The PDK used here is IHP SG13G2 with a modified .lib file: the timing, capacitance and power values were changed, while the .lef, .gds and wire RC files are unchanged. All results below are for the modified .lib, and differ from what the original PDK gives.

`config.mk`:
```
export PLATFORM = ihp-sg13g2
export DESIGN_NAME = result_wb_buffer
export DESIGN_NICKNAME = d
export VERILOG_FILES = /design/src/rtl/result_wb_buffer.sv
export SDC_FILE = /design/constraint.sdc
export NUM_CORES = 1
export LEC_CHECK = 0
export BUFFER_PORTS_ARGS = -buffer_cell sg13g2_buf_2
export CAP_MARGIN = 15
export CORE_UTILIZATION = 37
export CTS_BUF_LIST = sg13g2_buf_2 sg13g2_buf_4 sg13g2_buf_8
export CTS_CLUSTER_SIZE = 5
export DETAILED_ROUTE_END_ITERATION = 12
export LIB_FILES = /design/modified/sg13g2_stdcell_typ_1p20V_25C.lib
export PLACE_DENSITY = 0.67
export SYNTH_ARGS = -nofsm -noshare
export SYNTH_HDL_FRONTEND = slang
export SYNTH_SLANG_ARGS = --single-unit
```
`constraint.sdc`:
```
create_clock -name clk -period 7 [get_ports clk]
set_input_delay 0.35 -clock clk [delete_from_list [all_inputs] [get_ports clk]]
set_output_delay 0.35 -clock clk [all_outputs]
set_load 0.02 [all_outputs]
```
`src/rtl/result_wb_buffer.sv`:
```
`default_nettype none
// ============================================================================
//  Module   : result_wb_buffer
//  Purpose  : Circular FIFO between the ALU result register and the register
//             file / ROB write-back. Squashed results become holes that are
//             discarded at the head. One registered output stage.
//  Revision : 1.0 - initial release
// ============================================================================
module result_wb_buffer #(
  parameter int DEPTH = 4
) (
  input  logic                     clk,
  input  logic                     rst,
  input  logic [91:0]              IN_uop,
  input  logic                     IN_invalidate,
  input  logic [5:0]               IN_invalidateSqN,
  input  logic                     IN_rfReady,
  output logic                     OUT_wbStall,
  output logic                     OUT_rfWe,
  output logic [4:0]               OUT_rfAddr,
  output logic [31:0]              OUT_rfData,
  output logic [5:0]               OUT_rfTag,
  output logic                     OUT_robValid,
  output logic [5:0]               OUT_robSqN,
  output logic [1:0]               OUT_robFlags,
  output logic                     OUT_robBranchTaken,
  output logic [$clog2(DEPTH):0]   OUT_count,
  output logic                     OUT_overflow
);

  localparam int c_AW = $clog2(DEPTH);
  localparam int c_CW = c_AW + 1;
  localparam logic [c_CW-1:0] c_DEPTH    = c_CW'(DEPTH);
  localparam logic [c_CW-1:0] c_DEPTH_M1 = c_CW'(DEPTH - 1);

  // Sequence numbers wrap at 64; "younger than the boundary" is a positive
  // signed 6-bit distance.
  function automatic logic isSquashed(input logic inv, input logic [5:0] sqN,
                                      input logic [5:0] bound);
    logic [5:0] diff;
    diff = sqN - bound;
    return inv && (diff != 6'd0) && !diff[5];
  endfunction

  // Incoming uop fields
  logic [31:0] w_uopResult;
  logic [5:0]  w_uopTag;
  logic [4:0]  w_uopRd;
  logic [5:0]  w_uopSqN;
  logic        w_uopTaken;
  logic [1:0]  w_uopFlags;
  logic        w_uopValid;
  logic        w_uopSquashed;
  logic [38:0] w_unused;

  assign w_uopResult   = IN_uop[91:60];
  assign w_uopTag      = IN_uop[59:54];
  assign w_uopRd       = IN_uop[53:49];
  assign w_uopSqN      = IN_uop[48:43];
  assign w_uopTaken    = IN_uop[9];
  assign w_uopFlags    = IN_uop[2:1];
  assign w_uopValid    = IN_uop[0];
  assign w_uopSquashed = isSquashed(IN_invalidate, w_uopSqN, IN_invalidateSqN);
  // pc, isBranch and branchID are not needed after execution
  assign w_unused      = {IN_uop[42:10], IN_uop[8:3]};

  // Slot storage
  logic        r_slotValid  [DEPTH];
  logic [31:0] r_slotResult [DEPTH];
  logic [5:0]  r_slotTag    [DEPTH];
  logic [4:0]  r_slotRd     [DEPTH];
  logic [5:0]  r_slotSqN    [DEPTH];
  logic [1:0]  r_slotFlags  [DEPTH];
  logic        r_slotTaken  [DEPTH];

  logic [c_AW-1:0] r_wrPtr;
  logic [c_AW-1:0] r_rdPtr;
  logic [c_CW-1:0] r_count;
  logic            r_overflow;

  logic [DEPTH-1:0] w_occupied;
  logic [DEPTH-1:0] w_squashSlot;

  genvar i;
  generate
    for (i = 0; i < DEPTH; i++) begin : g_slot
      logic [c_AW-1:0] w_off;
      assign w_off           = c_AW'(i) - r_rdPtr;
      assign w_occupied[i]   = ({1'b0, w_off} < r_count);
      assign w_squashSlot[i] = isSquashed(IN_invalidate, r_slotSqN[i], IN_invalidateSqN);
    end
  endgenerate

  // Head / flow control
  logic w_notEmpty, w_full, w_headValid, w_headSquashed;
  logic w_pop, w_validPop, w_enq, w_overflowEvt;

  assign w_notEmpty     = (r_count != '0);
  assign w_full         = (r_count == c_DEPTH);
  assign w_headValid    = r_slotValid[r_rdPtr];
  assign w_headSquashed = isSquashed(IN_invalidate, r_slotSqN[r_rdPtr], IN_invalidateSqN);
  // A hole leaves regardless of the RF port; a live head needs the port and
  // must survive this cycle's flush.
  assign w_pop          = w_notEmpty && (!w_headValid || (!w_headSquashed && IN_rfReady));
  assign w_validPop     = w_pop && w_headValid;
  // A full FIFO can still accept when the head leaves on the same edge.
  assign w_enq          = w_uopValid && (!w_full || w_pop);
  assign w_overflowEvt  = w_uopValid && w_full && !w_pop;

  assign OUT_wbStall  = (r_count >= c_DEPTH_M1);
  assign OUT_count    = r_count;
  assign OUT_overflow = r_overflow;

  // Pointers, occupancy, slot valid bits and the sticky overflow flag
  always_ff @(posedge clk) begin
    if (!rst) begin
      r_wrPtr    <= '0;
      r_rdPtr    <= '0;
      r_count    <= '0;
      r_overflow <= 1'b0;
      for (int k = 0; k < DEPTH; k++) r_slotValid[k] <= 1'b0;
    end else begin
      for (int k = 0; k < DEPTH; k++) begin
        if (w_occupied[k] && w_squashSlot[k]) r_slotValid[k] <= 1'b0;
      end
      // New entry written last so it wins over a flush of the slot it reuses
      if (w_enq) begin
        r_slotValid[r_wrPtr] <= !w_uopSquashed;
        r_wrPtr              <= r_wrPtr + 1'b1;
      end
      if (w_pop) r_rdPtr <= r_rdPtr + 1'b1;
      r_count <= r_count + c_CW'(w_enq) - c_CW'(w_pop);
      if (w_overflowEvt) r_overflow <= 1'b1;
    end
  end

  // Slot payload; no reset needed since the valid bit qualifies it
  always_ff @(posedge clk) begin
    if (rst && w_enq) begin
      r_slotResult[r_wrPtr] <= w_uopResult;
      r_slotTag[r_wrPtr]    <= w_uopTag;
      r_slotRd[r_wrPtr]     <= w_uopRd;
      r_slotSqN[r_wrPtr]    <= w_uopSqN;
      r_slotFlags[r_wrPtr]  <= w_uopFlags;
      r_slotTaken[r_wrPtr]  <= w_uopTaken;
    end
  end

  // Output stage: strobes for one cycle per live pop, data held otherwise
  always_ff @(posedge clk) begin
    if (!rst) begin
      OUT_robValid       <= 1'b0;
      OUT_rfWe           <= 1'b0;
      OUT_rfAddr         <= '0;
      OUT_rfData         <= '0;
      OUT_rfTag          <= '0;
      OUT_robSqN         <= '0;
      OUT_robFlags       <= '0;
      OUT_robBranchTaken <= 1'b0;
    end else begin
      OUT_robValid <= w_validPop;
      OUT_rfWe     <= w_validPop && (r_slotRd[r_rdPtr] != 5'd0);
      if (w_validPop) begin
        OUT_rfAddr         <= r_slotRd[r_rdPtr];
        OUT_rfData         <= r_slotResult[r_rdPtr];
        OUT_rfTag          <= r_slotTag[r_rdPtr];
        OUT_robSqN         <= r_slotSqN[r_rdPtr];
        OUT_robFlags       <= r_slotFlags[r_rdPtr];
        OUT_robBranchTaken <= r_slotTaken[r_rdPtr];
      end
    end
  end

endmodule
`default_nettype wire

```
`ihp-sg13g2_excerpts/config.mk`:
```
# Some lines of ihp-sg13g2/config.mk
# A value set with ?= is a default, which the design's own settings replace.
export DONT_USE_CELLS += \
sg13g2_lgcp_1 \
sg13g2_sighold \
sg13g2_slgcp_1 \
sg13g2_dfrbp_2
export CORE_MARGIN ?= 17.5
export PLACE_DENSITY ?= 0.65
export MIN_ROUTING_LAYER    ?= Metal2
export MAX_ROUTING_LAYER    ?= Metal5
```
`ihp-sg13g2_excerpts/tech.lef`:
```
# Some lines of ihp-sg13g2/lef/sg13g2_tech.lef
LAYER Metal1
  TYPE ROUTING ;
  DIRECTION HORIZONTAL ;
  PITCH 0.42 ;
  WIDTH 0.16 ;
END Metal1
LAYER Metal2
  TYPE ROUTING ;
  DIRECTION VERTICAL ;
  PITCH 0.48 ;
  WIDTH 0.20 ;
END Metal2
LAYER Metal3
  TYPE ROUTING ;
  DIRECTION HORIZONTAL ;
  PITCH 0.42 ;
  WIDTH 0.20 ;
END Metal3
LAYER Metal4
  TYPE ROUTING ;
  DIRECTION VERTICAL ;
  PITCH 0.48 ;
  WIDTH 0.20 ;
END Metal4
LAYER Metal5
  TYPE ROUTING ;
  DIRECTION HORIZONTAL ;
  PITCH 0.42 ;
  WIDTH 0.20 ;
END Metal5
# Some lines of ihp-sg13g2/lef/sg13g2_stdcell.lef
SITE CoreSite
  CLASS CORE ;
  SIZE 0.48 BY 3.78 ;
END CoreSite
```
`ihp-sg13g2_excerpts/setRC.tcl`:
```
# Some lines of ihp-sg13g2/setRC.tcl
# Resistance in kohm and capacitance in pF, per um of wire. Final timing uses extracted values instead.
set_layer_rc -layer Metal2 -resistance 2.53519E-03 -capacitance 1.69121E-04
set_layer_rc -layer Metal3 -resistance 1.54329E-03 -capacitance 1.82832E-04
set_layer_rc -layer Metal4 -resistance 6.31424E-04 -capacitance 1.66454E-04
set_layer_rc -layer Metal5 -resistance 6.84051E-04 -capacitance 8.57431E-05
set_wire_rc -signal -resistance 2.07259E-03 -capacitance 1.73072E-04
set_wire_rc -clock -resistance 2.48603E-03 -capacitance 1.44812E-04
```
`ihp-sg13g2_excerpts/modified/cells.lib`:
```
/* Modified .lib (not the original IHP SG13G2 values) */
/* Excerpt of the modified library that the flow read. It holds, for a selection of cell families,
   the type with the most total area after synthesis (run 1). Some cells of the worst setup path
   after synthesis (run 1) are included. Some of that path's arcs have their delay table, with only
   the index points near the path's slews and loads. Where several tables fit an arc's edges, the
   slowest sets its delay; tables that set no delay on this path are left out. The other tables are
   samples, cut to their first index points. Other cells, attributes and tables are omitted. */
/* /design/modified/sg13g2_stdcell_typ_1p20V_25C.lib (modified) */
library (sg13g2_stdcell_typ_1p20V_25C) {
  delay_model : table_lookup;
  capacitive_load_unit (1,pf);
  leakage_power_unit : "1pW";
  time_unit : "1ns";
  voltage_unit : "1V";
  nom_voltage : 1.2;
  power_lut_template (POWER_7x7ds1) {
    variable_1 : input_transition_time;
    variable_2 : total_output_net_capacitance;
  }
  lu_table_template (TIMING_DELAY_7x7ds1) {
    variable_1 : input_net_transition;
    variable_2 : total_output_net_capacitance;
  }
  power_lut_template (passive_POWER_7x1ds1) {
    variable_1 : input_transition_time;
  }
  cell (sg13g2_a21oi_1) {
    area : 9.072;
    cell_leakage_power : 83.5682;
    pin (Y) {
      direction : "output";
      function : "!((A1*A2)+B1)";
      max_capacitance : 0.3;
      internal_power () {
        related_pin : "B1";
        rise_power (POWER_7x7ds1) {
          index_1 ("0.0186, 0.0966");
          index_2 ("0.001, 0.0234");
          values ( \
            "0.00295441, 0.00354387", \
            "0.0028761, 0.00321601" \
          );
        }
      }
    }
    pin (A1) {
      direction : "input";
      capacitance : 0.00274267;
    }
    pin (A2) {
      direction : "input";
      capacitance : 0.00277504;
    }
    pin (B1) {
      direction : "input";
      capacitance : 0.00261924;
    }
  }
  cell (sg13g2_a22oi_1) {
    area : 10.8486;
    pin (Y) {
      direction : "output";
      function : "!((A1*A2)+(B1*B2))";
      max_capacitance : 0.3;
      timing () {
        related_pin : "B2";
        timing_sense : negative_unate;
        timing_type : combinational;
        when : "(A1 * !A2)";
        cell_fall (TIMING_DELAY_7x7ds1) {
          index_1 ("0.174, 0.3294");
          index_2 ("0.001, 0.0234");
          values ( \
            "0.0912399, 0.254028", \
            "0.115106, 0.323555" \
          );
        }
      }
    }
    pin (A1) {
      direction : "input";
      capacitance : 0.00282429;
    }
    pin (A2) {
      direction : "input";
      capacitance : 0.00281708;
    }
    pin (B1) {
      direction : "input";
      capacitance : 0.00276446;
    }
    pin (B2) {
      direction : "input";
      capacitance : 0.002744;
    }
  }
  cell (sg13g2_and3_1) {
    area : 12.7008;
    cell_leakage_power : 127.596;
    pin (X) {
      direction : "output";
      function : "(A*B*C)";
      max_capacitance : 0.3;
      timing () {
        related_pin : "A";
        timing_sense : positive_unate;
        timing_type : combinational;
        cell_rise (TIMING_DELAY_7x7ds1) {
          index_1 ("0.0186, 0.0966, 0.174");
          index_2 ("0.001, 0.0234, 0.039");
          values ( \
            "0.0809104, 0.148957, 0.188524", \
            "0.10953, 0.178036, 0.217862", \
            "0.130364, 0.200252, 0.240097" \
          );
        }
      }
    }
    pin (A) {
      direction : "input";
      capacitance : 0.00215536;
    }
    pin (B) {
      direction : "input";
      capacitance : 0.00213725;
    }
    pin (C) {
      direction : "input";
      capacitance : 0.00214411;
    }
  }
  cell (sg13g2_buf_16) {
    area : 45.36;
    cell_leakage_power : 942.065;
    pin (X) {
      direction : "output";
      function : "A";
      max_capacitance : 4.8;
    }
    pin (A) {
      direction : "input";
      capacitance : 0.0161974;
    }
  }
  cell (sg13g2_buf_8) {
    area : 23.5872;
    pin (X) {
      direction : "output";
      function : "A";
      max_capacitance : 2.4;
      timing () {
        related_pin : "A";
        timing_sense : positive_unate;
        timing_type : combinational;
        cell_rise (TIMING_DELAY_7x7ds1) {
          index_1 ("0.0966, 0.174, 0.3294");
          index_2 ("0.001, 0.1872");
          values ( \
            "0.117098, 0.209619", \
            "0.147845, 0.24282", \
            "0.192305, 0.292859" \
          );
        }
      }
    }
    pin (A) {
      direction : "input";
      capacitance : 0.00813749;
    }
  }
  cell (sg13g2_dfrbpq_1) {
    area : 48.9888;
    cell_leakage_power : 536.042;
    pin (Q) {
      direction : "output";
      function : "IQ";
      max_capacitance : 0.3;
      timing () {
        related_pin : "CLK";
        timing_sense : non_unate;
        timing_type : rising_edge;
        cell_rise (TIMING_DELAY_7x7ds1) {
          index_1 ("0.0186, 0.0966");
          index_2 ("0.001, 0.0234, 0.039");
          values ( \
            "0.148496, 0.210478, 0.251628", \
            "0.184189, 0.246717, 0.287977" \
          );
        }
      }
    }
    pin (CLK) {
      direction : "input";
      capacitance : 0.00279738;
      internal_power () {
        rise_power (passive_POWER_7x1ds1) {
          index_1 ("0.0186, 0.0966");
          values ( \
            "0.0124829, 0.0120464" \
          );
        }
      }
    }
    pin (D) {
      direction : "input";
      capacitance : 0.00143382;
    }
    pin (RESET_B) {
      direction : "input";
      capacitance : 0.00513753;
    }
    ff (IQ,IQN) {
      clear : "RESET_B'";
      clocked_on : "CLK";
      next_state : "D";
    }
  }
  cell (sg13g2_inv_1) {
    area : 5.4432;
    cell_leakage_power : 49.1425;
    pin (Y) {
      direction : "output";
      function : "!(A)";
      max_capacitance : 0.3;
      timing () {
        related_pin : "A";
        timing_sense : negative_unate;
        timing_type : combinational;
        cell_rise (TIMING_DELAY_7x7ds1) {
          index_1 ("0.0186, 0.0966, 0.174");
          index_2 ("0.001, 0.0234, 0.039");
          values ( \
            "0.0164518, 0.0679175, 0.10251", \
            "0.0318667, 0.101903, 0.137874", \
            "0.0395674, 0.128824, 0.16899" \
          );
        }
      }
    }
    pin (A) {
      direction : "input";
      capacitance : 0.00223661;
    }
  }
  cell (sg13g2_mux2_1) {
    area : 18.144;
    cell_leakage_power : 261.119;
    pin (X) {
      direction : "output";
      function : "(!S*A0)+(S*A1)";
      max_capacitance : 0.3;
      timing () {
        related_pin : "S";
        timing_sense : negative_unate;
        timing_type : combinational;
        when : "(A0 * !A1)";
        cell_fall (TIMING_DELAY_7x7ds1) {
          index_1 ("0.0186, 0.0966");
          index_2 ("0.001, 0.0234");
          values ( \
            "0.120588, 0.178075", \
            "0.149633, 0.207057" \
          );
        }
      }
      internal_power () {
        related_pin : "S";
        rise_power (POWER_7x7ds1) {
          index_1 ("0.0186, 0.0966, 0.174");
          index_2 ("0.001, 0.0234, 0.039");
          values ( \
            "0.0143413, 0.0149426, 0.0149861", \
            "0.014197, 0.0147678, 0.0148601", \
            "0.0141477, 0.0146067, 0.014704" \
          );
        }
      }
    }
    pin (A0) {
      direction : "input";
      capacitance : 0.00216883;
    }
    pin (A1) {
      direction : "input";
      capacitance : 0.00225;
    }
    pin (S) {
      direction : "input";
      capacitance : 0.00393924;
    }
  }
  cell (sg13g2_nand2_1) {
    area : 7.2576;
    cell_leakage_power : 65.8089;
    pin (Y) {
      direction : "output";
      function : "!(A*B)";
      max_capacitance : 0.3;
      timing () {
        related_pin : "A";
        timing_sense : negative_unate;
        timing_type : combinational;
        cell_rise (TIMING_DELAY_7x7ds1) {
          index_1 ("0.0186, 0.0966, 0.174");
          index_2 ("0.001, 0.0234");
          values ( \
            "0.0293062, 0.11205", \
            "0.0563802, 0.167072", \
            "0.0698913, 0.210667" \
          );
        }
      }
    }
    pin (A) {
      direction : "input";
      capacitance : 0.00294365;
    }
    pin (B) {
      direction : "input";
      capacitance : 0.00303768;
    }
  }
  cell (sg13g2_nor3_1) {
    area : 9.072;
    cell_leakage_power : 108.396;
    pin (Y) {
      direction : "output";
      function : "!(A+B+C)";
      max_capacitance : 0.3;
    }
    pin (A) {
      direction : "input";
      capacitance : 0.00304109;
    }
    pin (B) {
      direction : "input";
      capacitance : 0.00305248;
    }
    pin (C) {
      direction : "input";
      capacitance : 0.00292775;
    }
  }
  cell (sg13g2_nor3_2) {
    area : 16.3296;
    pin (Y) {
      direction : "output";
      function : "!(A+B+C)";
      max_capacitance : 0.6;
      timing () {
        related_pin : "C";
        timing_sense : negative_unate;
        timing_type : combinational;
        cell_rise (TIMING_DELAY_7x7ds1) {
          index_1 ("0.0186, 0.0966");
          index_2 ("0.001, 0.0468");
          values ( \
            "0.0518536, 0.283949", \
            "0.0778707, 0.31678" \
          );
        }
      }
    }
    pin (A) {
      direction : "input";
      capacitance : 0.00581729;
    }
    pin (B) {
      direction : "input";
      capacitance : 0.00580932;
    }
    pin (C) {
      direction : "input";
      capacitance : 0.00562757;
    }
  }
  cell (sg13g2_o21ai_1) {
    area : 9.072;
    cell_leakage_power : 98.7792;
    pin (Y) {
      direction : "output";
      function : "!((A1+A2)*B1)";
      max_capacitance : 0.3;
      timing () {
        related_pin : "A2";
        timing_sense : negative_unate;
        timing_type : combinational;
        cell_rise (TIMING_DELAY_7x7ds1) {
          index_1 ("0.0186, 0.0966");
          index_2 ("0.001, 0.0234");
          values ( \
            "0.0725199, 0.268291", \
            "0.108993, 0.31247" \
          );
        }
      }
    }
    pin (A1) {
      direction : "input";
      capacitance : 0.00293325;
    }
    pin (A2) {
      direction : "input";
      capacitance : 0.00290632;
    }
    pin (B1) {
      direction : "input";
      capacitance : 0.00279238;
    }
  }
  cell (sg13g2_or2_1) {
    area : 9.072;
    cell_leakage_power : 64.3412;
    pin (X) {
      direction : "output";
      function : "(A+B)";
      max_capacitance : 0.3;
      timing () {
        related_pin : "A";
        timing_sense : positive_unate;
        timing_type : combinational;
        cell_rise (TIMING_DELAY_7x7ds1) {
          index_1 ("0.0186, 0.0966, 0.174");
          index_2 ("0.001, 0.0234, 0.039");
          values ( \
            "0.0501664, 0.108883, 0.147539", \
            "0.0832421, 0.142425, 0.181127", \
            "0.104572, 0.164529, 0.203195" \
          );
        }
      }
    }
    pin (A) {
      direction : "input";
      capacitance : 0.00286375;
    }
    pin (B) {
      direction : "input";
      capacitance : 0.00266466;
    }
  }
  cell (sg13g2_tiehi) {
    area : 7.2576;
    cell_leakage_power : 39.4849;
    pin (L_HI) {
      direction : "output";
      function : "1";
    }
  }
  cell (sg13g2_xnor2_1) {
    area : 14.5152;
    cell_leakage_power : 130.494;
    pin (Y) {
      direction : "output";
      function : "!(A^B)";
      max_capacitance : 0.3;
      timing () {
        related_pin : "A";
        timing_sense : non_unate;
        timing_type : combinational;
        cell_rise (TIMING_DELAY_7x7ds1) {
          index_1 ("0.0186, 0.0966, 0.174");
          index_2 ("0.001, 0.0234");
          values ( \
            "0.0712589, 0.244204", \
            "0.107339, 0.286344", \
            "0.129752, 0.322741" \
          );
        }
      }
    }
    pin (A) {
      direction : "input";
      capacitance : 0.00624019;
    }
    pin (B) {
      direction : "input";
      capacitance : 0.00564802;
    }
  }
}
```
# results with the modified .lib
# Word level (Yosys, flattened, before mapping)
# Memories as Yosys holds them, arrays and structs flattened. A register that Yosys moved wholly into a read port is not among the register bits.
# Index checks and enable logic that the tools add are counted.
totals:
  output_inout_bits: 59
  word_cells: 116
  memories: 7
  ramBits: 212
  in_bits: 102
  ff_bits: 21
classes:
  n_eq_ne: 1
  n_mux: 28
  bitwise_logic: 4
  magnitude_cmp: 5
  n_addsub: 14
  reduce_logical: 49
memory_table:
  columns: ["name", "depth", "width", "rd", "rd_clocked_by_memory_dff", "write_ports", "line_no", "text"]
  rows:
  - ["r_slotResult", 4, 32, 1, 1, 1, "69", "logic [31:0] r_slotResult [DEPTH];"]
  - ["r_slotSqN", 4, 6, 5, 1, 1, "72", "logic [5:0] r_slotSqN [DEPTH];"]
  - ["r_slotTag", 4, 6, 1, 1, 1, "70", "logic [5:0] r_slotTag [DEPTH];"]
  - ["r_slotRd", 4, 5, 1, 1, 1, "71", "logic [4:0] r_slotRd [DEPTH];"]
  - ["r_slotFlags", 4, 2, 1, 1, 1, "73", "logic [1:0] r_slotFlags [DEPTH];"]
  - ["r_slotTaken", 4, 1, 1, 1, 1, "74", "logic r_slotTaken [DEPTH];"]
  - ["+1 memories", null, null, null, null, null, null, null]
op_table:
  columns: ["operator", "n"]
  rows:
  - ["6-bit nonzero test", 6]
  - ["6-bit subtractor", 6]
  - ["1-bit logical AND", 24]
  - ["1-bit two-way mux", 22]
  - ["1-bit logical NOT", 15]
  - ["2-bit by 3-bit < comparator with 1-bit output", 4]
  - ["2-bit two-way mux", 6]
  - ["5-bit nonzero test", 1]
  - ["2-bit by 1-bit adder with 2-bit output, second input constant", 2]
  - ["1-bit OR", 4]
  - ["1-bit by 2-bit subtractor with 2-bit output, first input constant", 2]
  - ["2-bit subtractor, first input constant", 2]
  - ["3-bit by 1-bit adder with 3-bit output", 1]
  - ["3-bit == test, second input constant", 1]
  - ["3-bit by 2-bit greater-or-equal comparator with 1-bit output, second input constant", 1]
  - ["3-bit nonzero test", 1]
  - ["3-bit by 1-bit subtractor with 3-bit output", 1]
  - ["1-bit logical OR", 2]

# Longest topological paths before layout
# Gate-level depths: netlist (run 1).
logic_depth:
  depth_word: 13
  mapped_depth: 14
  depth_no_buf: 9

# Least setup slack after synthesis (run 1)
# Ideal clock, no wire load.
synth_path:
  path_kind: "register to register"
  start: "register (tool-made name)"
  end: "memory r_slotSqN[0][2]"
  t_arrival_ps: 2217
  path_buffers: 5
  required_time_ps: 6885
  period_less_slack_ps: 2331
  path_stages_with_launch: 15
  path_slack_ps: 4669
  setup_ps: 115
  cell_sequence: "dfrbpq_1 -> buf_16 -> buf_16 -> mux4_1 -> nor3_2 -> o21ai_1 -> a221oi_1 -> nor3_2 -> xnor2_1 -> a22oi_1 -> buf_4 -> o21ai_1 -> buf_8 -> buf_16 -> mux2_1"
synth_lines:
  columns: ["item", "line_no"]
  rows:
  - ["end: declaration", "72"]

# Use of the excerpt's cells after synthesis (run 1)
synth_cell_usage:
  columns: ["cell_type", "n", "total_area_um2"]
  rows:
  - ["dfrbpq_1", 276, 13520.9]
  - ["mux2_1", 214, 3882.8]
  - ["a21oi_1", 77, 698.5]
  - ["nand2_1", 81, 587.9]
  - ["buf_16", 12, 544.3]
  - ["o21ai_1", 39, 353.8]
  - ["inv_1", 30, 163.3]
  - ["nor3_1", 18, 163.3]
  - ["xnor2_1", 10, 145.2]
  - ["and3_1", 5, 63.5]
  - ["or2_1", 6, 54.4]
  - ["buf_8", 2, 47.2]
  - ["a22oi_1", 4, 43.4]
  - ["nor3_2", 2, 32.7]
  - ["tiehi", 1, 7.3]
  - ["other types (18)", 255, 3935.4]
  - ["all cells", 1032, 24243.9]

# Cell delays on the worst setup path before layout (run 1)
# Ideal clock, no wire load.
synth_path_start:
  path_kind: "register to register"
  launch_clock_arrival_ns: 0.0000
synth_path_arcs:
  columns: ["cell_type", "pins", "edges", "input_transition_ns", "fanout", "output_load_pF", "arc_delay_ns"]
  rows:
  - ["dfrbpq_1", "CLK -> Q", "rise -> rise", 0.0000, 1, 0.0165, 0.1827]
  - ["buf_16", "A -> X", "rise -> rise", 0.0727, 3, 0.0318, 0.1103]
  - ["buf_16", "A -> X", "rise -> rise", 0.0305, 10, 0.0767, 0.0959]
  - ["mux4_1", "S0 -> X", "rise -> fall", 0.0417, 4, 0.0167, 0.2290]
  - ["nor3_2", "C -> Y", "fall -> rise", 0.0699, 2, 0.0061, 0.0954]
  - ["o21ai_1", "A2 -> Y", "rise -> fall", 0.0920, 2, 0.0054, 0.1017]
  - ["a221oi_1", "A2 -> Y", "fall -> rise", 0.0763, 1, 0.0058, 0.2264]
  - ["nor3_2", "B -> Y", "rise -> fall", 0.1751, 1, 0.0062, 0.0884]
  - ["xnor2_1", "A -> Y", "fall -> rise", 0.0566, 5, 0.0135, 0.1870]
  - ["a22oi_1", "B2 -> Y", "rise -> fall", 0.1949, 3, 0.0089, 0.1537]
  - ["buf_4", "A -> X", "fall -> fall", 0.1326, 10, 0.0289, 0.1641]
  - ["o21ai_1", "A2 -> Y", "fall -> rise", 0.0506, 1, 0.0083, 0.1520]
  - ["buf_8", "A -> X", "rise -> rise", 0.1524, 8, 0.0943, 0.1865]
  - ["buf_16", "A -> X", "rise -> rise", 0.0795, 10, 0.0398, 0.1164]
  - ["mux2_1", "S -> X", "rise -> fall", 0.0332, 1, 0.0014, 0.1272]
synth_capture:
  t_arrival_ns: 2.2167
  required_time_ns: 6.8854
  path_slack_ns: 4.6687

# results with the modified .lib
==> reports/results.ini, run 1 <==
[clock_tree]
root_buffer = buf_8
clock_latency_ns = 0.40
ctsResizeCount = 0
clk_pin_slew_ns = 0.04
cts_hold_buf = 0
cts-htree-levels = 3
clkSinkCount = 276
cts_inserted_buffers = 65
cts_setup_buffers = 0
cts_tree = done
ctsLongestPathBuffers = 3

[die]
coreArea_um2 = 64670
ios = 161
fp.dieH_um = 291.0
initial_core_util = 0.3749
num_rows = 67
tapCellCount = 0
die_area_um2 = 84670
die_w_um = 291.0

[synth]
yosys-top-cells-area = dfrbpq_1 56%, mux2_1 16%, mux4_1 8.3%
avgSynthCellArea_um2 = 23.49
synthFlopType = dfrbpq_1
synth_cells = 1032
ys_ff_latch = 276
synth-compound-area-share = 0.05425
yosys_warnings = 1
synth_area_um2 = 24240
synth_common_cells = 276 x dfrbpq_1, 214 x mux2_1, 81 x nand2_1
synthMuxAreaShare = 0.2467
synth_comb_area_leader = multiplexers
synth_top_area_cell = dfrbpq_1
synth_xor_area_frac = 0.006586
ys_seq_area_frac = 0.5577
yosysUniqueCellTypes = 33
synthSimpleGateAreaFrac = 0.08150
yosysMostFrequentCell = dfrbpq_1
synth_top_cell_area_share = 0.5577

[pwr]
p_clk_frac = 0.229
intPower_uw = 4428
power_frac_seq = 0.596
ir_drop_uv = 2253
combPwrFrac = 0.176
p_switching_uw = 849.2
leakage_uw = 1.741
switching_share = 0.1609
cellPowerDensity_nw_per_um2 = 186.1

[global_routing]
grt_pass1_vias = 9473
overflow = 0
grt_max_degree = 9
antenna_found_initial = 0
grt_pass1_wl_mm = 67.02
grt.total_usage = 0.06757

[layout]
multi_input_area_um2 = 9433
final_layout_size_suffix_gt1_frac = 0.1327
postLayoutCellArea_um2 = 28370
n_antenna_cell = 0
final_nets = 1602
n_fill_cell = 3750
ff_latch_area_um2 = 13520
fin_util = 0.4387
area_growth_pct = 17.03

[drt]
vias = 8539
routedWlPerCell_um = 28.83
drt.antenna.violating_nets = 0
vias_per_cell = 5.693
drtIter0Drc = 398
routed_wl_mm = 43.25
post-route-drc-count = 0
dr.pass1.iters = 4

[setup_path]
critPathLaunchType = register
critPathKind = register to register
path_common_cell = buf_1
critical_path.max_fanout = 8
critPathSlowestCell = o21ai_1
r2r_cells = 12
rrSetupSlack_ns = 2.91
crit_required_ns = 7.27
critical_path.cell_chain = buf_1 > mux4_1 > and2_1 > a221oi_1 > nor3_2 > xnor2_1 > a22oi_1 > o21ai_1 > buf_2 > buf_1 > buf_1 > mux2_1
end_kind = register
cp_slowest_stage_delay_ns = 0.62
critPathArrivalTime_ns = 4.37

[worst_hold_path]
hold_path_class = input pin to register
hold_path_depth = 2

[timing]
setup_tns_ns = 0
setup_viol = 0
maxSlewHeadroom = 0.6757
rsz0062_at_grt = false
finalWorstPathRequiredPeriod_ns = 4.094
fin_crit_sh = 0.5848
final_max_slew_viol_count = 0
drv_fanout = 0
worst_slew_pin_slew_ns = 0.8132
fin_skew_ns = 0.02480
hold_viol = 0
max_freq_mhz = 244.3

[outcome]
status = finished, final reports clean

[flow_run]
drv_cap = 0

[place]
gp_congestion = 0.4891
place_area_um2 = 26820
place_hpwl_mm = 32.52
port_buffers = 121

-- flip-flops by register name (all words and copies together) (netlist names), 2 cells and up, named ones only --
register	cells
r_slotResult	128
OUT_rfData	32
r_slotSqN	24
r_slotTag	24
r_slotRd	20
r_slotFlags	8
OUT_rfTag	6
OUT_robSqN	6
OUT_rfAddr	5
r_slotTaken	4
r_slotValid	4
OUT_count	3
OUT_robFlags	2
r_rdPtr	2
r_wrPtr	2
-- metrics by stage --
step                hold WS (ns)  std cells  worst slack [ns]  power, µW
finish                    0.1657       1500             2.906       5279
global route              0.1169       1500             2.533       5462
CTS                       0.1291       1500             2.895       5302
detailed placement        0.2797       1433             2.947       4100
global placement          0.2787       1433             2.987       4077
floorplan                 0.2702       1307             4.669       3933
-- power groups by stage --
stage	combinational (µW)	clock (µW)	sequential, µW
floorplan	819	0	3110
global placement	915	0	3160
detailed placement	925	0	3180
CTS	932	1220	3150
global route	993	1290	3180
finish	928	1210	3140
-- path summary, 6_finish.rpt --
| path | from | to |
|---|---|---|
| worst min register to register | r_slotResult[3][22] | r_slotResult[3][22] |
| worst max-delay path | register | r_slotResult[2][3] |
| worst min-delay path | IN_uop[60] | r_slotResult[3][0] |
| worst max register to register | register | r_slotResult[2][3] |
-- layout make-up --
cell class	instances	share of cell area
clock inverter	1	0.0003837
clock buffer	66	0.05436
multi-input combinational	648	0.3325
sequential	276	0.4766
inverter	30	0.005756
tie	276	0.07060
timing repair buffer	203	0.05986
-- worst max-delay path, delay by kind of cell, from the launching register on --
family / cells / cell delay [ns]
AOI/OAI and AO/OA: 3 / 1.09
xor gates and xnor gates: 1 / 0.29
DFF: 1 / 0.30
buffers and inverters: 4 / 1.56
and+or+nand+nor: 2 / 0.20
muxes: 2 / 0.52
-- kinds of logic after synthesis --
group                     after synthesis
DFF                                   276
muxes                                 271
and+or+nand+nor                       230
AOI/OAI and AO/OA                     136
buffers and inverters                 107
xor gates and xnor gates               11
other                                   1
-- layer usage --
| layer | vias to the layer above | routed length, µm | GRT usage |
|---|---|---|---|
| Metal2 | 3804 | 23420 | 0.1649 |
| Metal3 | 115 | 19190 | 0.1098 |
| Metal1 | 4618 | - | - |
| Metal5 | - | 6 | 0 |
| Metal4 | 2 | 630 | 0.0008606 |
-- cell usage in the layout, fill, tap and decap left out, types with 7 or more instances in the layout --
cell type,n
dfrbpq_1,276
tiehi,276
mux2_1,214
buf_2,125
nand2_1,81
buf_1,79
a21oi_1,77
buf_8,65
nand2b_1,63
mux4_1,53
o21ai_1,39
inv_1,30
nor2_1,22
nor3_1,18
xnor2_1,10
nand3_1,10
a221oi_1,9
a21o_1,7
nand4_1,7
No activity file was read; power rests on OpenSTA's default activity.
==> inputs of run 2 (changes only) <==
Clock period 7 ns to 4 ns, I/O delays scaled along.
# results with the modified .lib
==> run 2 against run 1 <==
Net effect:
- cell count increased by 3.9%
- total power increased by 76%
- register-to-register slack got worse by 2.2 ns
- setup slack got worse by 2.2 ns
- die area unchanged
- critical path depth decreased by 1
- sequential cell count unchanged
- core utilization increased by 1.4 points
- largest power group unchanged
==> reports/results.ini, run 2 (same netlist as run 1, synthesis figures left out) <==
[outcome]
status = finished, final reports clean

[die]
die_area_um2 = 84670
initial_core_util = 0.3749
ios = 161
tapCellCount = 0
die_w_um = 291.0
fp.dieH_um = 291.0
coreArea_um2 = 64670
num_rows = 67

[timing]
fin_skew_ns = 0.01555
max_freq_mhz = 299.5
setup_viol = 0
rsz0062_at_grt = false
hold_viol = 0
setup_tns_ns = 0
worst_slew_pin_slew_ns = 0.4411
final_max_slew_viol_count = 0
drv_fanout = 0
fin_crit_sh = 0.8347
whs_ns = 0.04402
maxSlewHeadroom = 0.8241
finalWorstPathRequiredPeriod_ns = 3.339

[global_routing]
antenna_found_initial = 0
grt_pass1_vias = 9605
grt_max_degree = 9
overflow = 0
grt_pass1_wl_mm = 66.61
grt.total_usage = 0.06718

[drt]
drt.antenna.violating_nets = 0
dr.pass1.iters = 5
vias = 8733
routedWlPerCell_um = 27.74
post-route-drc-count = 0
drtIter0Drc = 366
vias_per_cell = 5.602
routed_wl_mm = 43.24

[layout]
multi_input_area_um2 = 9433
layout_common_cells = 276 x dfrbpq_1, 276 x tiehi, 214 x mux2_1, 127 x buf_2, 86 x buf_1
top_register = r_slotResult
area_growth_pct = 20.69
largest_register_ffs = 128
final_layout_size_suffix_gt1_frac = 0.1309
n_antenna_cell = 0
final_nets = 1661
n_fill_cell = 3685
ff_latch_area_um2 = 13520
top_regs = r_slotResult: 128 flops, OUT_rfData: 32 flops
postLayoutCellArea_um2 = 29260

[clock_tree]
clock_latency_ns = 0.40
root_buffer = buf_8
cts_tree = done
cts-htree-levels = 3
ctsResizeCount = 0
clkSinkCount = 276
ctsLongestPathBuffers = 3
cts_inserted_buffers = 65
clk_pin_slew_ns = 0.04

[pwr]
leakage_uw = 1.718
ir_drop_uv = 5088
cellPowerDensity_nw_per_um2 = 316.6

[setup_path]
crit_required_ns = 4.28
crit_buf_inv = 3
path_common_cell = buf_1
critical_path.cell_chain = buf_1 > mux4_1 > and2_1 > a221oi_1 > nor3_2 > xnor2_1 > a22oi_1 > o21ai_1 > buf_1 > buf_1 > mux2_1
critPathKind = register to register
critPathArrivalTime_ns = 3.62
cp_slowest_stage_delay_ns = 0.44
critical_path.max_fanout = 8
cp_top_family = buffers and inverters
critPathLaunchType = register
critPathSlowestCell = buf_1
end_kind = register

[place]
gp_congestion = 0.4924
place_area_um2 = 26940
port_buffers = 121
place_hpwl_mm = 32.49

[worst_hold_path]
hold_path_class = input pin to register
hold_start = IN_uop[87]

[flow_run]
drv_cap = 0

run 2: cell count changes in the layout (fill, tap and decap cells not counted):
| cell | previous run | this run |
|---|---|---|
| dlygate4sd3_1 | 0 | 47 |
| buf_1 | 79 | 86 |
| buf_2 | 125 | 127 |
| buf_4 | 0 | 2 |
| buf_8 | 65 | 66 |
run 2: layout make-up:
cell class,count,share of cell area
multi-input cells,648,0.3224
tie cells,276,0.06846
clock inverters,1,0.0003720
inverters,30,0.005581
repair buffers,262,0.08842
flip-flops and latches,276,0.4621
clock buffers,66,0.05271
run 2: final timing paths:
path | end | slack, ns | depth (start not counted)
max | r_slotResult[1][7] | 0.66 | 11
min | r_slotResult[2][27] | 0.04 | 2
max reg2reg | r_slotResult[1][7] | 0.66 | 11
min reg2reg | r_slotResult[0][11] | 0.29 | 1
run 2: metal layers:
| layer | global-route usage | routed length [µm] | up-vias |
|---|---|---|---|
| Metal3 | 0.1075 | 18650 | 108 |
| Metal2 | 0.1670 | 24000 | 3872 |
| Metal5 | 0 | 168 | - |
| Metal4 | 0 | 422 | 6 |
| Metal1 | - | - | 4747 |
run 2: what timing repair did:
item / CTS / global route
hold endpoints to repair: 128 / 13
setup buffers: 0 / 0
hold buffers: 41 / 6
run 2: report_power, final:
part,total (µW),internal [µW],switching (µW)
clock network,2100,1340,767
registers,5500,5260,240
logic,1660,1180,478
total,9260,7780,1490
run 2: through the flow:
step	utilization	setup WS, ns	instances	power, µW
floorplan	-	1.669	1307	6882
detailed placement	0.4166	0.6577	1445	7179
CTS	0.4509	0.6158	1553	9309
global route	0.4524	0.3719	1559	9588
finish	0.4524	0.6612	1559	9264
global placement	0.4166	0.6681	1445	7139
==> inputs of run 3 (changes only) <==
Settings changed: ABC_AREA set to 1.
Clock period 4 ns to 3.1 ns, I/O delays scaled along.
# results with the modified .lib
==> run 3 against run 2 <==
Net effect:
- via count grew 24%
- synthesized cell count grew 44%
- critical path depth grew 16
- worst hold slack gained 0.0013 ns
- combinational power grew 69%
- clock-buffer cell count is the same
- setup slack lost 0.30 ns
- global-route usage grew 0.57 points
- routed wire length grew 10%
- core utilization is essentially flat
- clock skew shrank 0.0013 ns
- highest routed layer is now Metal4
==> reports/results.ini, run 3 <==
[die]
initial_core_util = 0.3731
num_rows = 68
tapCellCount = 0
die_w_um = 293.7
ios = 161
coreArea_um2 = 66380
fp.dieH_um = 293.7
die_area_um2 = 86270

[setup_path]
end_kind = register
critPathKind = register to register
critical_path.max_fanout = 8
critPathArrivalTime_ns = 3.01
critPathLaunchType = register
crit_required_ns = 3.37
reg2reg_to = r_slotResult[3][19]
r2r_cells = 27
rrSetupSlack_ns = 0.36

[layout]
area_growth_pct = 21.36
final_layout_size_suffix_gt1_frac = 0.1452
fin_util = 0.4528
n_fill_cell = 4025
final_nets = 2148
top_register = r_slotResult
n_antenna_cell = 0
top_regs = r_slotResult: 128 flops, OUT_rfData: 32 flops
largest_register_ffs = 128
layout_common_cells = 276 x tiehi, 274 x dfrbpq_1, 221 x a21oi_1, 211 x o21ai_1, 183 x nor2_1
final_common_cell = tiehi

[timing]
fin_crit_sh = 0.8846
setup_viol = 0
drv_fanout = 0
final_max_slew_viol_count = 0
finalWorstPathRequiredPeriod_ns = 2.742
setup_tns_ns = 0
worst_slew_pin_slew_ns = 0.3129
max_freq_mhz = 364.7
whs_ns = 0.04530
maxSlewHeadroom = 0.8752
hold_viol = 0
fin_skew_ns = 0.01423

[drt]
drt.antenna.violating_nets = 0
vias_per_cell = 5.277
drtIter0Drc = 519
dr_wl_metal4_um = 867
post-route-drc-count = 0
top_layer_used = Metal4
routed_wl_mm = 47.57
routedWlPerCell_um = 23.25
wl_metal2_mm = 25.65
wl_metal3_mm = 21.05
dr.pass1.iters = 4
vias = 10800

[clock_tree]
cts-htree-levels = 3
clock_latency_ns = 0.39
root_buffer = buf_8
ctsLongestPathBuffers = 3
cts_tree = done
cts_inserted_buffers = 65
clkSinkCount = 276
clk_pin_slew_ns = 0.04

[global_routing]
grt_max_degree = 9
grt.total_usage = 0.07283
grt_pass1_wl_mm = 75.26
grt_pass1_vias = 11450
antenna_found_initial = 0
overflow = 0

[synth]
ys_ff_latch = 276
synth_common_cells = 276 x dfrbpq_1, 221 x a21oi_1, 211 x o21ai_1
ys_seq_area_frac = 0.5459
synth_area_um2 = 24770
synthFlopType = dfrbpq_1
yosysMostFrequentCell = dfrbpq_1
yosysUniqueCellTypes = 34
synth_cells = 1486
synth_top_cell_area_share = 0.5459
synth_top_area_cell = dfrbpq_1
yosys-top-cells-area = dfrbpq_1 55%, a21oi_1 8.1%, o21ai_1 7.7%
yosys_warnings = 1
avgSynthCellArea_um2 = 16.67

[outcome]
status = finished, final reports clean

[place]
gp_congestion = 0.4974
port_buffers = 121
place_hpwl_mm = 36.80

[flow_run]
drv_cap = 0

[worst_hold_path]
hold_start = rst
hold_path_depth = 3
hold_path_class = input pin to register
min_to = r_rdPtr[1]

[pwr]
ir_drop_uv = 8767
leakage_uw = 1.725
cellPowerDensity_nw_per_um2 = 423.4

## run 3: changes by cell type after synthesis, sizes merged, moves of 27 or more
cell	previous run	this run
nand3	10	51
nand2b	63	3
buf	77	104
mux4	53	0
mux2	218	63
o21ai	39	211
nor2	22	232
inv	30	185
a21oi	77	225
## run 3: how the worst max path moves through the flow
stage / start / endpoint / slack (ns) / depth (start not counted)
5_1_grt: register / r_slotTag[1][2] / -0.01 / 29
2_1_floorplan: register / r_slotFlags[0][0] / 0.88 / 24
3_3_place_gp: register / r_slotSqN[2][2] / 0.08 / 25
3_5_place_dp: register / r_slotTag[2][4] / 0.03 / 27
6_report: register / r_slotResult[3][19] / 0.36 / 27
4_1_cts: register / r_slotResult[2][3] / 0.01 / 27
## run 3: cell families (layout without fill, tap and decap cells)
group	after synthesis	after routing	synth area share
other	1	276	0.0002930
buffers and inverters	289	574	0.09934
multiplexers	63	63	0.04616
flip-flops	276	276	0.5459
AO/OA/AOI/OAI	463	463	0.1735
AND/OR/NAND/NOR	386	386	0.1301
XOR/XNOR	8	8	0.004689
## run 3: per-stage QoR
step                      instances  cell area (µm²)  power [µW]  worst slack (ns)
after floorplan                1761            26760        9203            0.8802
after global placement         1929            27580        9944           0.07562
after detailed placement       1930            27590       10020           0.02804
after CTS                      2044            29910       12770           0.01453
after global routing           2046            30060       13350          -0.01132
final                          2046            30060       12720            0.3577
## run 3: critical path, cell delays in order, from the launching register on
cell and delay, ns:
dfrbpq_2 0.24, buf_2 0.16, nor2_1 0.06, nor2b_1 0.08, nand2_2 0.10, inv_1 0.04, nor2_1 0.05, nor2_1 0.08
nor2_1 0.06, nor2b_1 0.06, nor2_1 0.06, nor2b_2 0.09, nor2b_2 0.05, nor2b_2 0.08, nor2_1 0.05, nor2b_1 0.09
nor2_2 0.05, nor2_2 0.07, nor2b_2 0.05, nor3_2 0.11, nor2b_2 0.08, inv_2 0.04, nor2_2 0.04, nand3_1 0.07
buf_4 0.13, buf_4 0.16, buf_1 0.27, mux2_1 0.19
## run 3: timing repair
action	CTS	global route
setup endpoints to repair	0	200
hold buffers	47	0
resized for setup	0	33
setup buffers	0	3
endpoints found under the hold margin	174	0
## run 3: layout make-up
class,count,area (µm²),share of cell area
Timing Repair Buffer,322,3170,0.1055
Clock buffer,66,1542,0.05131
Sequential cell,276,13520,0.4500
Tie cell,276,2003,0.06665
Multi-Input combinational cell,920,8778,0.2921
Clock inverter,1,10.89,0.0003622
Inverter,185,1027,0.03417
## run 3: power breakdown
part / switching [µW] / internal [µW]
combinational: 1620 / 1180
sequential: 284 / 6920
clock: 987 / 1720
## run 3: per-layer routing
layer,GRT usage,up-vias
Metal5,0,-
Metal4,0.0003969,0
Metal3,0.1190,127
Metal2,0.1772,4676
Metal1,-,5993
